===== src/rtl/threshold_pipelined.sv =====
// Adaptive binarisation: streams image and threshold memories, writes one PIXEL_BITS result per pixel.
// Address issued in cycle k is written in cycle k+READ_LATENCY+1; the source memories have no backpressure.
module threshold_pipelined #(
    parameter int WIDTH_BITS   = 8,
    parameter int HEIGHT_BITS  = 8,
    parameter int WIDTH        = 2**WIDTH_BITS,
    parameter int HEIGHT       = 2**HEIGHT_BITS,
    parameter int PIXEL_BITS   = 8,
    parameter int C_BITS       = 5,
    parameter int READ_LATENCY = 1,
    parameter int STATE_CODE   = 2
) (
    input  logic                              clock,
    input  logic                              reset,
    input  logic [2:0]                        global_state,
    input  logic [1:0]                        mode,
    input  logic [C_BITS-1:0]                 C,
    output logic [WIDTH_BITS-1:0]             oImageCol,
    output logic [HEIGHT_BITS-1:0]            oImageRow,
    input  logic [PIXEL_BITS-1:0]             iImageData,
    output logic [WIDTH_BITS-1:0]             oThresholdCol,
    output logic [HEIGHT_BITS-1:0]            oThresholdRow,
    input  logic [PIXEL_BITS-1:0]             iThresholdData,
    output logic [WIDTH_BITS-1:0]             oResultCol,
    output logic [HEIGHT_BITS-1:0]            oResultRow,
    output logic [PIXEL_BITS-1:0]             oResultData,
    output logic                              oResultWren,
    output logic [WIDTH_BITS+HEIGHT_BITS:0]   oWhiteCount,
    output logic                              finished
);
    localparam int AW = WIDTH_BITS + HEIGHT_BITS;
    localparam logic [AW-1:0] LAST = AW'(WIDTH * HEIGHT - 1);

    typedef enum logic [1:0] {IDLE, RUN, DRAIN, DONE} state_t;

    state_t                  state;
    logic [AW-1:0]           pos;
    logic [AW-1:0]           wr_addr;
    logic [1:0]              mode_q;
    logic [C_BITS-1:0]       c_q;
    logic [READ_LATENCY-1:0] vld_pipe;
    logic [AW-1:0]           addr_pipe [READ_LATENCY];

    logic                    run_en;
    logic [PIXEL_BITS:0]     t_wide;
    logic [PIXEL_BITS-1:0]   t_sat;
    logic                    gt;
    logic [PIXEL_BITS-1:0]   res;

    assign run_en        = (global_state == 3'(STATE_CODE));
    assign oImageCol     = pos[WIDTH_BITS-1:0];
    assign oImageRow     = pos[AW-1:WIDTH_BITS];
    assign oThresholdCol = pos[WIDTH_BITS-1:0];
    assign oThresholdRow = pos[AW-1:WIDTH_BITS];
    assign oResultCol    = wr_addr[WIDTH_BITS-1:0];
    assign oResultRow    = wr_addr[AW-1:WIDTH_BITS];

    // One extra bit catches the borrow so the offset clamps at zero instead of wrapping.
    always_comb begin
        t_wide = {1'b0, iThresholdData} - {{(PIXEL_BITS+1-C_BITS){1'b0}}, c_q};
        t_sat  = t_wide[PIXEL_BITS] ? '0 : t_wide[PIXEL_BITS-1:0];
        gt     = iImageData > t_sat;
        res    = '0;
        case (mode_q)
            2'd0:    res = gt ? '1 : '0;
            2'd1:    res = gt ? '0 : '1;
            2'd2:    res = gt ? iImageData : '0;
            default: res = gt ? t_sat : iImageData;
        endcase
    end

    // Address side of the delay line carries no state worth resetting; validity is tracked in vld_pipe.
    always_ff @(posedge clock) begin
        addr_pipe[0] <= pos;
        for (int i = 1; i < READ_LATENCY; i++) addr_pipe[i] <= addr_pipe[i-1];
    end

    always_ff @(posedge clock) begin
        if (reset) begin
            state       <= IDLE;
            pos         <= '0;
            wr_addr     <= '0;
            mode_q      <= '0;
            c_q         <= '0;
            vld_pipe    <= '0;
            oResultData <= '0;
            oResultWren <= 1'b0;
            oWhiteCount <= '0;
            finished    <= 1'b0;
        end else begin
            vld_pipe[0] <= (state == RUN);
            for (int i = 1; i < READ_LATENCY; i++) vld_pipe[i] <= vld_pipe[i-1];

            oResultWren <= vld_pipe[READ_LATENCY-1];
            if (vld_pipe[READ_LATENCY-1]) begin
                wr_addr     <= addr_pipe[READ_LATENCY-1];
                oResultData <= res;
                if (gt) oWhiteCount <= oWhiteCount + (AW+1)'(1);
            end

            case (state)
                IDLE: begin
                    pos      <= '0;
                    finished <= 1'b0;
                    if (run_en) begin
                        mode_q      <= mode;
                        c_q         <= C;
                        oWhiteCount <= '0;
                        state       <= RUN;
                    end
                end
                RUN: begin
                    if (pos == LAST) state <= DRAIN;
                    else             pos   <= pos + AW'(1);
                end
                // Pipe empties in the same cycle the final write is on the bus.
                DRAIN: begin
                    if (vld_pipe == '0) begin
                        state    <= DONE;
                        finished <= 1'b1;
                    end
                end
                default: begin
                    if (!run_en) begin
                        state    <= IDLE;
                        finished <= 1'b0;
                    end
                end
            endcase
        end
    end
endmodule

===== config.mk =====
export PLATFORM = asap7
export DESIGN_NAME = threshold_pipelined
export DESIGN_NICKNAME = d
export VERILOG_FILES = /design/src/rtl/threshold_pipelined.sv
export SDC_FILE = /design/constraint.sdc
export NUM_CORES = 1
export LEC_CHECK = 0
export ABC_CLOCK_PERIOD_IN_PS = 1070
export BUFFER_PORTS_ARGS = -buffer_cell BUFx2_ASAP7_75t_R
export CAP_MARGIN = 20
export CORE_ASPECT_RATIO = 1.2
export CORE_MARGIN = 1
export CORE_UTILIZATION = 47
export CORNER = TC
export DETAILED_ROUTE_END_ITERATION = 7
export PLACE_DENSITY_LB_ADDON = 0.1
export SYNTH_ARGS = -nofsm -noshare
export SYNTH_HDL_FRONTEND = slang
export SYNTH_SLANG_ARGS = --single-unit

===== constraint.sdc =====
# times in ps, capacitances in fF
create_clock -name clock -period 1070 [get_ports clock]
set_input_delay 53.5 -clock clock [delete_from_list [all_inputs] [get_ports clock]]
set_output_delay 53.5 -clock clock [all_outputs]
set_load 5 [all_outputs]

==> run_results.csv, run 1 <==
group,metric,value,unit
detailed_routing,viasPerCell,6.646,
pwr,internal_power,0.1522,mW
worst_setup_path,endpoint_kind,"register",
worst_setup_path,cp.required,1123,ps
timing,finalCriticalPeriod,572.0,ps
global_route,grt.overflow.total,0,
detailed_routing,drt_wl_total,1220,um
die,fp.dieH,14.88,um
pwr,p_sw_share,28.76,%
timing,tightest_slew,231.8,ps
synth,ys.flop_type,"DFFHQNx1",
place,port_buffers,102,
synth,syn_nets,549,
place,place_ws,501.9,ps
synth,synth.avg_cell_area,0.1249,um^2
die,initial_utilization,47.87,%
cts,clk_pin_slew,26,ps
die,die_w,12.73,um
cts,cts-root-buf,"BUFx4",
synth,yosys_warnings,1,
timing,max_slew_margin,27.57,%
worst_setup_path,worstSetupStartpointType,"register",
hold_path,worstHoldPathCells,2,
global_route,grt_pass1_vias,4511,
die,fp-row-count,47,
cts,ctsHoldBuffers,0,
timing,hold-worst-slack,19.11,ps
synth,synth_area_leader_cell,"DFFHQNx1",
timing,drv_slew,0,
cts,clk_latency,64,ps
pwr,p_leak,67.11,nW
synth,netlist.area_leader.share,38.16,%
finish,drive_above_1_share,38.46,%
detailed_routing,wl_per_cell,1.763,um
global_route,grt_pass1_wl,2017,um
detailed_routing,ant_nets,0,
timing,timing.fmax,1748,MHz
timing,finalSetupViolations,0,
hold_path,min_path_type,"input pin to register",
cts,cts_made_buffers,9,
status,status,"completed",
synth,yosys-top-cells-area,"DFFHQNx1, OA211x2, NAND2x1",
worst_setup_path,crit_fanout,27,
finish,num-nets-final,622,
timing,timing.final.crit_share,53.45,%
pwr,clkPwrFrac,31.4,%
detailed_routing,drc,0,
worst_setup_path,crit_family,"simple AND/OR/NAND/NOR gates",
synth,syn_area,64.95,um^2
detailed_routing,num_vias,4599,
worst_setup_path,r2r_cells,10,
cts,cts_resized,0,
detailed_routing,drtPass1Iterations,4,
worst_setup_path,critPathKind,"register to register",
cts,htree_levels,3,
pwr,power_frac_seq,47.8,%
cts,cts.sinks,85,
cts,postCtsSetupBuffers,0,
global_route,grt_max_degree,34,
synth,synthArstFlopShare,0,%
worst_setup_path,critPathMaxStageDelay,111,ps
place,dp_hpwl,938.2,um
place,gp_congestion,0.5177,
synth,synth_cell_type_count,34,
pwr,ir_worst_vdd,0.9429,mV
detailed_routing,dr_wl_m4,103,um
synth,synth_common_cells,"DFFHQNx1, INVx1, NAND2x1",
pwr,switching_power,0.06148,mW
detailed_routing,route.m3.wl,602,um
timing,rsz0062_at_grt,"no",
flow_run,cap_violations,0,
synth,synth_seq_area_share,38.16,%
cts,cts_tree,"done",
worst_setup_path,worst_path_max_delay_cell,"OR3x1",
finish,synthToLayoutAreaGrowth,13.98,%
die,pin_count,103,
detailed_routing,wl_m2,465,um
worst_setup_path,cp.depth,10,
pwr,pwr-share-comb,20.8,%
finish,diodes,0,
timing,setup_slack,498.0,ps
timing,finClkSkew,3.962,ps
detailed_routing,drt_iter0_drc,96,
die,core,135.7,um^2
synth,syn_inst,520,
timing,fin_setup_tns,0,ps
synth,synth_most_common_cell,"DFFHQNx1",
pwr,power_density,2887,nW/um^2
detailed_routing,maxUsedRoutingLayer,"M5",
worst_setup_path,worstPathCellList,"XNOR2x2 > OR3x1 > OAI21x1 > AOI21x1 > AO21x1 > OR5x1 > NOR3x1 > OR3x1 > XNOR2x2 > AND2x2",
die,die-area,189.4,um^2
cts,clockBufferDepth,2,
worst_setup_path,critPathBufInv,0,
timing,hold_viol,0,
global_route,grt_use_total,7.942,%
synth,synth.ff_latch_count,85,
worst_setup_path,arrival,625,ps
==> state kept, by name, summed over array words and instances, names as in the netlist <==
| register | flops |
|---|---|
| oWhiteCount | 17 |
| addr_pipe | 16 |
| pos | 16 |
| wr_addr | 16 |
| oResultData | 8 |
| c_q | 5 |
| mode_q | 2 |
| state | 2 |
| finished | 1 |
| oResultWren | 1 |
| vld_pipe | 1 |
==> final timing paths <==
kind / start / to / slack (ps)
min reg2reg: pos[15]$_SDFFE_PP0P_ / pos[15]$_SDFFE_PP0P_ / 57
max reg2reg: c_q[3]$_SDFFE_PP0P_ / oWhiteCount[0]$_SDFF_PP0_ / 498
min: C[4] / c_q[4]$_SDFFE_PP0P_ / 19
max: c_q[3]$_SDFFE_PP0P_ / oWhiteCount[0]$_SDFF_PP0_ / 498
==> layout by cell type, fill, tap and decap left out, types with 9 or more instances in the layout <==
master      n
OA211x2    43
AOI21x1    18
OR3x1      31
OR2x2      14
NOR2x1     12
BUFx4       9
XNOR2x2    13
OA21x2     12
INVx1      80
NAND2x1    48
BUFx2     103
DFFHQNx1   85
OR4x1      14
OAI21x1    24
AND2x2     20
AO21x1     23
==> layout make-up <==
cell class,count,area (um^2)
Inverter,80,3.499
Clock buffer,14,1.866
Timing Repair Buffer,103,7.523
Tap cell,94,2.741
Sequential cell,85,24.79
Clock inverter,2,0.2333
Fill cell,772,61.64
Multi-Input combinational cell,314,33.39
==> kinds of logic after synthesis <==
family          Yosys count  share of synthesized area, %
buf+inv                 121                         10.44
compound gates          139                         24.98
xor+xnor                 13                         3.210
simple gates            158                         22.29
fa+ha+maj                 4                        0.9203
flops                    85                         38.16
==> worst reg2reg max path, stage by stage, from the launching register on <==
cell      delay [ps]
DFFHQNx1          76
XNOR2x2           48
OR3x1             40
OAI21x1           46
AOI21x1           38
AO21x1            30
OR5x1             55
NOR3x1            29
OR3x1            112
XNOR2x2           66
AND2x2            21
==> routing by layer <==
metal	up-vias	track usage (%)
M7	-	0
M6	0	0
M5	0	2.904
M4	68	2.847
M3	210	16.44
M2	2434	16.40
M1	1887	-
==> stage by stage <==
step / util (%) / instances / instance area, um^2 / power, mW
3_3_place_gp: 53.02 / 676 / 71.94 / 0.1506
5_1_grt: 54.57 / 692 / 74.04 / 0.2202
6_report: 54.57 / 692 / 74.04 / 0.2138
2_1_floorplan: - / 520 / 64.95 / 0.1446
3_5_place_dp: 53.02 / 676 / 71.94 / 0.1509
4_1_cts: 54.57 / 692 / 74.04 / 0.2154
==> power by group through the flow <==
stage | sequential [mW] | combinational [mW] | clock, mW
global placement | 0.106 | 0.0443 | 0
floorplan | 0.105 | 0.0394 | 0
finish | 0.102 | 0.0445 | 0.0671
CTS | 0.102 | 0.0447 | 0.0685
detailed placement | 0.106 | 0.0445 | 0
global route | 0.102 | 0.0467 | 0.0710
No activity file was read; power rests on OpenSTA's default activity.
==> inputs of run 2 (changes only) <==
--- a/config.mk
+++ b/config.mk
@@ -5,7 +5,7 @@
 export SDC_FILE = /design/constraint.sdc
 export NUM_CORES = 1
 export LEC_CHECK = 0
-export ABC_CLOCK_PERIOD_IN_PS = 1070
+export ABC_CLOCK_PERIOD_IN_PS = 585
 export BUFFER_PORTS_ARGS = -buffer_cell BUFx2_ASAP7_75t_R
 export CAP_MARGIN = 20
 export CORE_ASPECT_RATIO = 1.2
==> constraint.sdc (replaced) <==
# times in ps, capacitances in fF
create_clock -name clock -period 585 [get_ports clock]
set_input_delay 29.25 -clock clock [delete_from_list [all_inputs] [get_ports clock]]
set_output_delay 29.25 -clock clock [all_outputs]
set_load 5 [all_outputs]
==> run_results.csv, run 2 (synthesis gave the netlist of run 1 again) <==
group,metric,value,unit
pwr,power_density,5208,nW/um^2
cts,clk_latency,65,ps
worst_setup_path,cp.depth,10,
timing,fin_setup_tns,0,ps
cts,clk_pin_slew,29,ps
detailed_routing,drtPass1Iterations,4,
global_route,grt.overflow.total,0,
worst_setup_path,worstSetupStartpoint,"pos[1]$_SDFFE_PP0P_",
status,status,"completed",
timing,tightest_slew,197.5,ps
place,placedInstanceArea,72.03,um^2
pwr,ir_worst_vdd,1.644,mV
pwr,p_sw_share,29.75,%
worst_setup_path,crit_fanout,17,
die,fp.dieH,14.88,um
worst_setup_path,crit_family,"simple AND/OR/NAND/NOR gates",
detailed_routing,route.m3.wl,623,um
worst_setup_path,endpoint_kind,"register",
timing,rsz0062_at_grt,"no",
finish,largest_reg_flops,17,
detailed_routing,drc,0,
pwr,switching_power,0.1158,mW
cts,clockBufferDepth,2,
pwr,p_leak,67.66,nW
cts,cts_made_buffers,9,
finish,mostFrequentLayoutCells,"BUFx2, DFFHQNx1, INVx1",
cts,cts-root-buf,"BUFx4",
place,dp_hpwl,928.2,um
die,initial_utilization,47.87,%
detailed_routing,drt_wl_total,1219,um
timing,timing.final.crit_share,89.18,%
worst_setup_path,worst_path_max_delay_cell,"DFFHQNx1",
global_route,grt_pass1_wl,2008,um
detailed_routing,drt_iter0_drc,79,
worst_setup_path,critPathMaxStageDelay,76,ps
worst_setup_path,worstPathCellList,"OR3x1 > OR4x1 > OR2x2 > OR3x1 > OR5x1 > OR4x1 > OA21x2 > NAND2x2 > OR4x1 > AOI21x1",
finish,synthToLayoutAreaGrowth,15.08,%
worst_setup_path,r2r_cells,10,
hold_path,min_path_type,"input pin to register",
detailed_routing,dr_wl_m4,90,um
finish,num-nets-final,630,
pwr,total_power,0.3893,mW
pwr,clkPwrFrac,31.0,%
timing,timing.fmax,1917,MHz
cts,cts.sinks,85,
worst_setup_path,worstSetupStartpointType,"register",
worst_setup_path,crit_path_end,"pos[12]$_SDFFE_PP0P_",
worst_setup_path,rrSetupSlack,63,ps
detailed_routing,viasPerCell,6.591,
timing,finalCriticalPeriod,521.7,ps
place,gp_congestion,0.5157,
worst_setup_path,crit_top_cell,"OR4x1",
worst_setup_path,critPathBufInv,0,
finish,design_area,74.75,um^2
worst_setup_path,arrival,581,ps
detailed_routing,wl_m2,458,um
detailed_routing,ant_nets,0,
finish,drive_above_1_share,39.27,%
die,die-area,189.4,um^2
flow_run,cap_violations,0,
die,die_w,12.73,um
global_route,grt_use_total,7.947,%
timing,max_slew_margin,38.27,%
detailed_routing,num_vias,4614,
finish,layout_commonest_cell,"BUFx2",
pwr,pwr-share-comb,21.0,%
worst_setup_path,cp.required,644,ps
worst_setup_path,critPathKind,"register to register",
global_route,grt_pass1_vias,4461,
detailed_routing,wl_per_cell,1.741,um
cts,htree_levels,3,
die,pin_count,103,
timing,hold_viol,0,
worst_setup_path,reg2reg_from,"pos[1]$_SDFFE_PP0P_",
place,port_buffers,102,
timing,finalSetupViolations,0,
cts,cts_tree,"done",
timing,finClkSkew,4.883,ps
global_route,grt_max_degree,34,
cts,postCtsSetupBuffers,0,
die,fp-row-count,47,
worst_setup_path,r2r_end,"pos[12]$_SDFFE_PP0P_",
die,core,135.7,um^2
timing,drv_slew,0,
finish,diodes,0,
pwr,power_frac_seq,48.0,%
pwr,internal_power,0.2734,mW
finish,regMostFlops,"oWhiteCount",
==> run 2: cell count changes in the layout (fill, tap and decap cells not counted), sizes merged <==
cell | before | now
INV | 82 | 84
BUF | 117 | 122
CKINVDC | 0 | 1
==> run 2: worst min-delay path by stage <==
stage	startpoint	to	slack [ps]	cells past startpoint
final	reset	pos[8]$_SDFFE_PP0P_	3	2
after global routing	reset	pos[4]$_SDFFE_PP0P_	3	2
after CTS	reset	pos[11]$_SDFFE_PP0P_	2	2
after detailed placement	pos[15]$_SDFFE_PP0P_	pos[15]$_SDFFE_PP0P_	57	1
after global placement	pos[15]$_SDFFE_PP0P_	pos[15]$_SDFFE_PP0P_	56	1
after floorplan	C[0]	c_q[0]$_SDFFE_PP0P_	49	1
==> run 2: through the flow <==
step                      utilization (%)  hold slack, ps  setup slack [ps]  instances
final                               55.09           3.457             63.30        700
after global routing                55.09           3.384             45.32        700
after CTS                           55.09           1.834             62.37        700
after detailed placement            53.08           57.23             68.54        677
after global placement              53.08           56.08             71.00        677
after floorplan                         -           48.65             104.9        520
==> run 2: power groups by stage <==
| stage | registers (mW) | logic, mW | clock network, mW |
|---|---|---|---|
| after floorplan | 0.192 | 0.0721 | 0 |
| after global placement | 0.194 | 0.0810 | 0 |
| after detailed placement | 0.194 | 0.0814 | 0 |
| after CTS | 0.187 | 0.0824 | 0.122 |
| after global routing | 0.187 | 0.0861 | 0.127 |
| final | 0.187 | 0.0818 | 0.121 |
==> run 2: metal layers <==
metal  global-route usage (%)  share of wire, %  up-vias
M1                          -                 -     1903
M2                      16.20                38     2450
M3                      16.65                51      195
M4                      2.931               7.4       66
M5                      2.777               3.9        0
M6                          0                 0        0
M7                          0                 0        -
==> run 2: what timing repair did <==
item / 4_1_cts / 5_1_grt
gates resized for setup: 0 / 0
hold buffers: 7 / 0
hold endpoints to repair: 7 / 0
==> run 2: area by class of cell <==
class                   count  area [um^2]
repair buffers            111        8.121
inverters                  80        3.499
fillers                   735        60.93
clock inverters             5       0.6561
flip-flops and latches     85        24.79
multi-input cells         314        33.39
clock buffers              11        1.560
well taps                  94        2.741
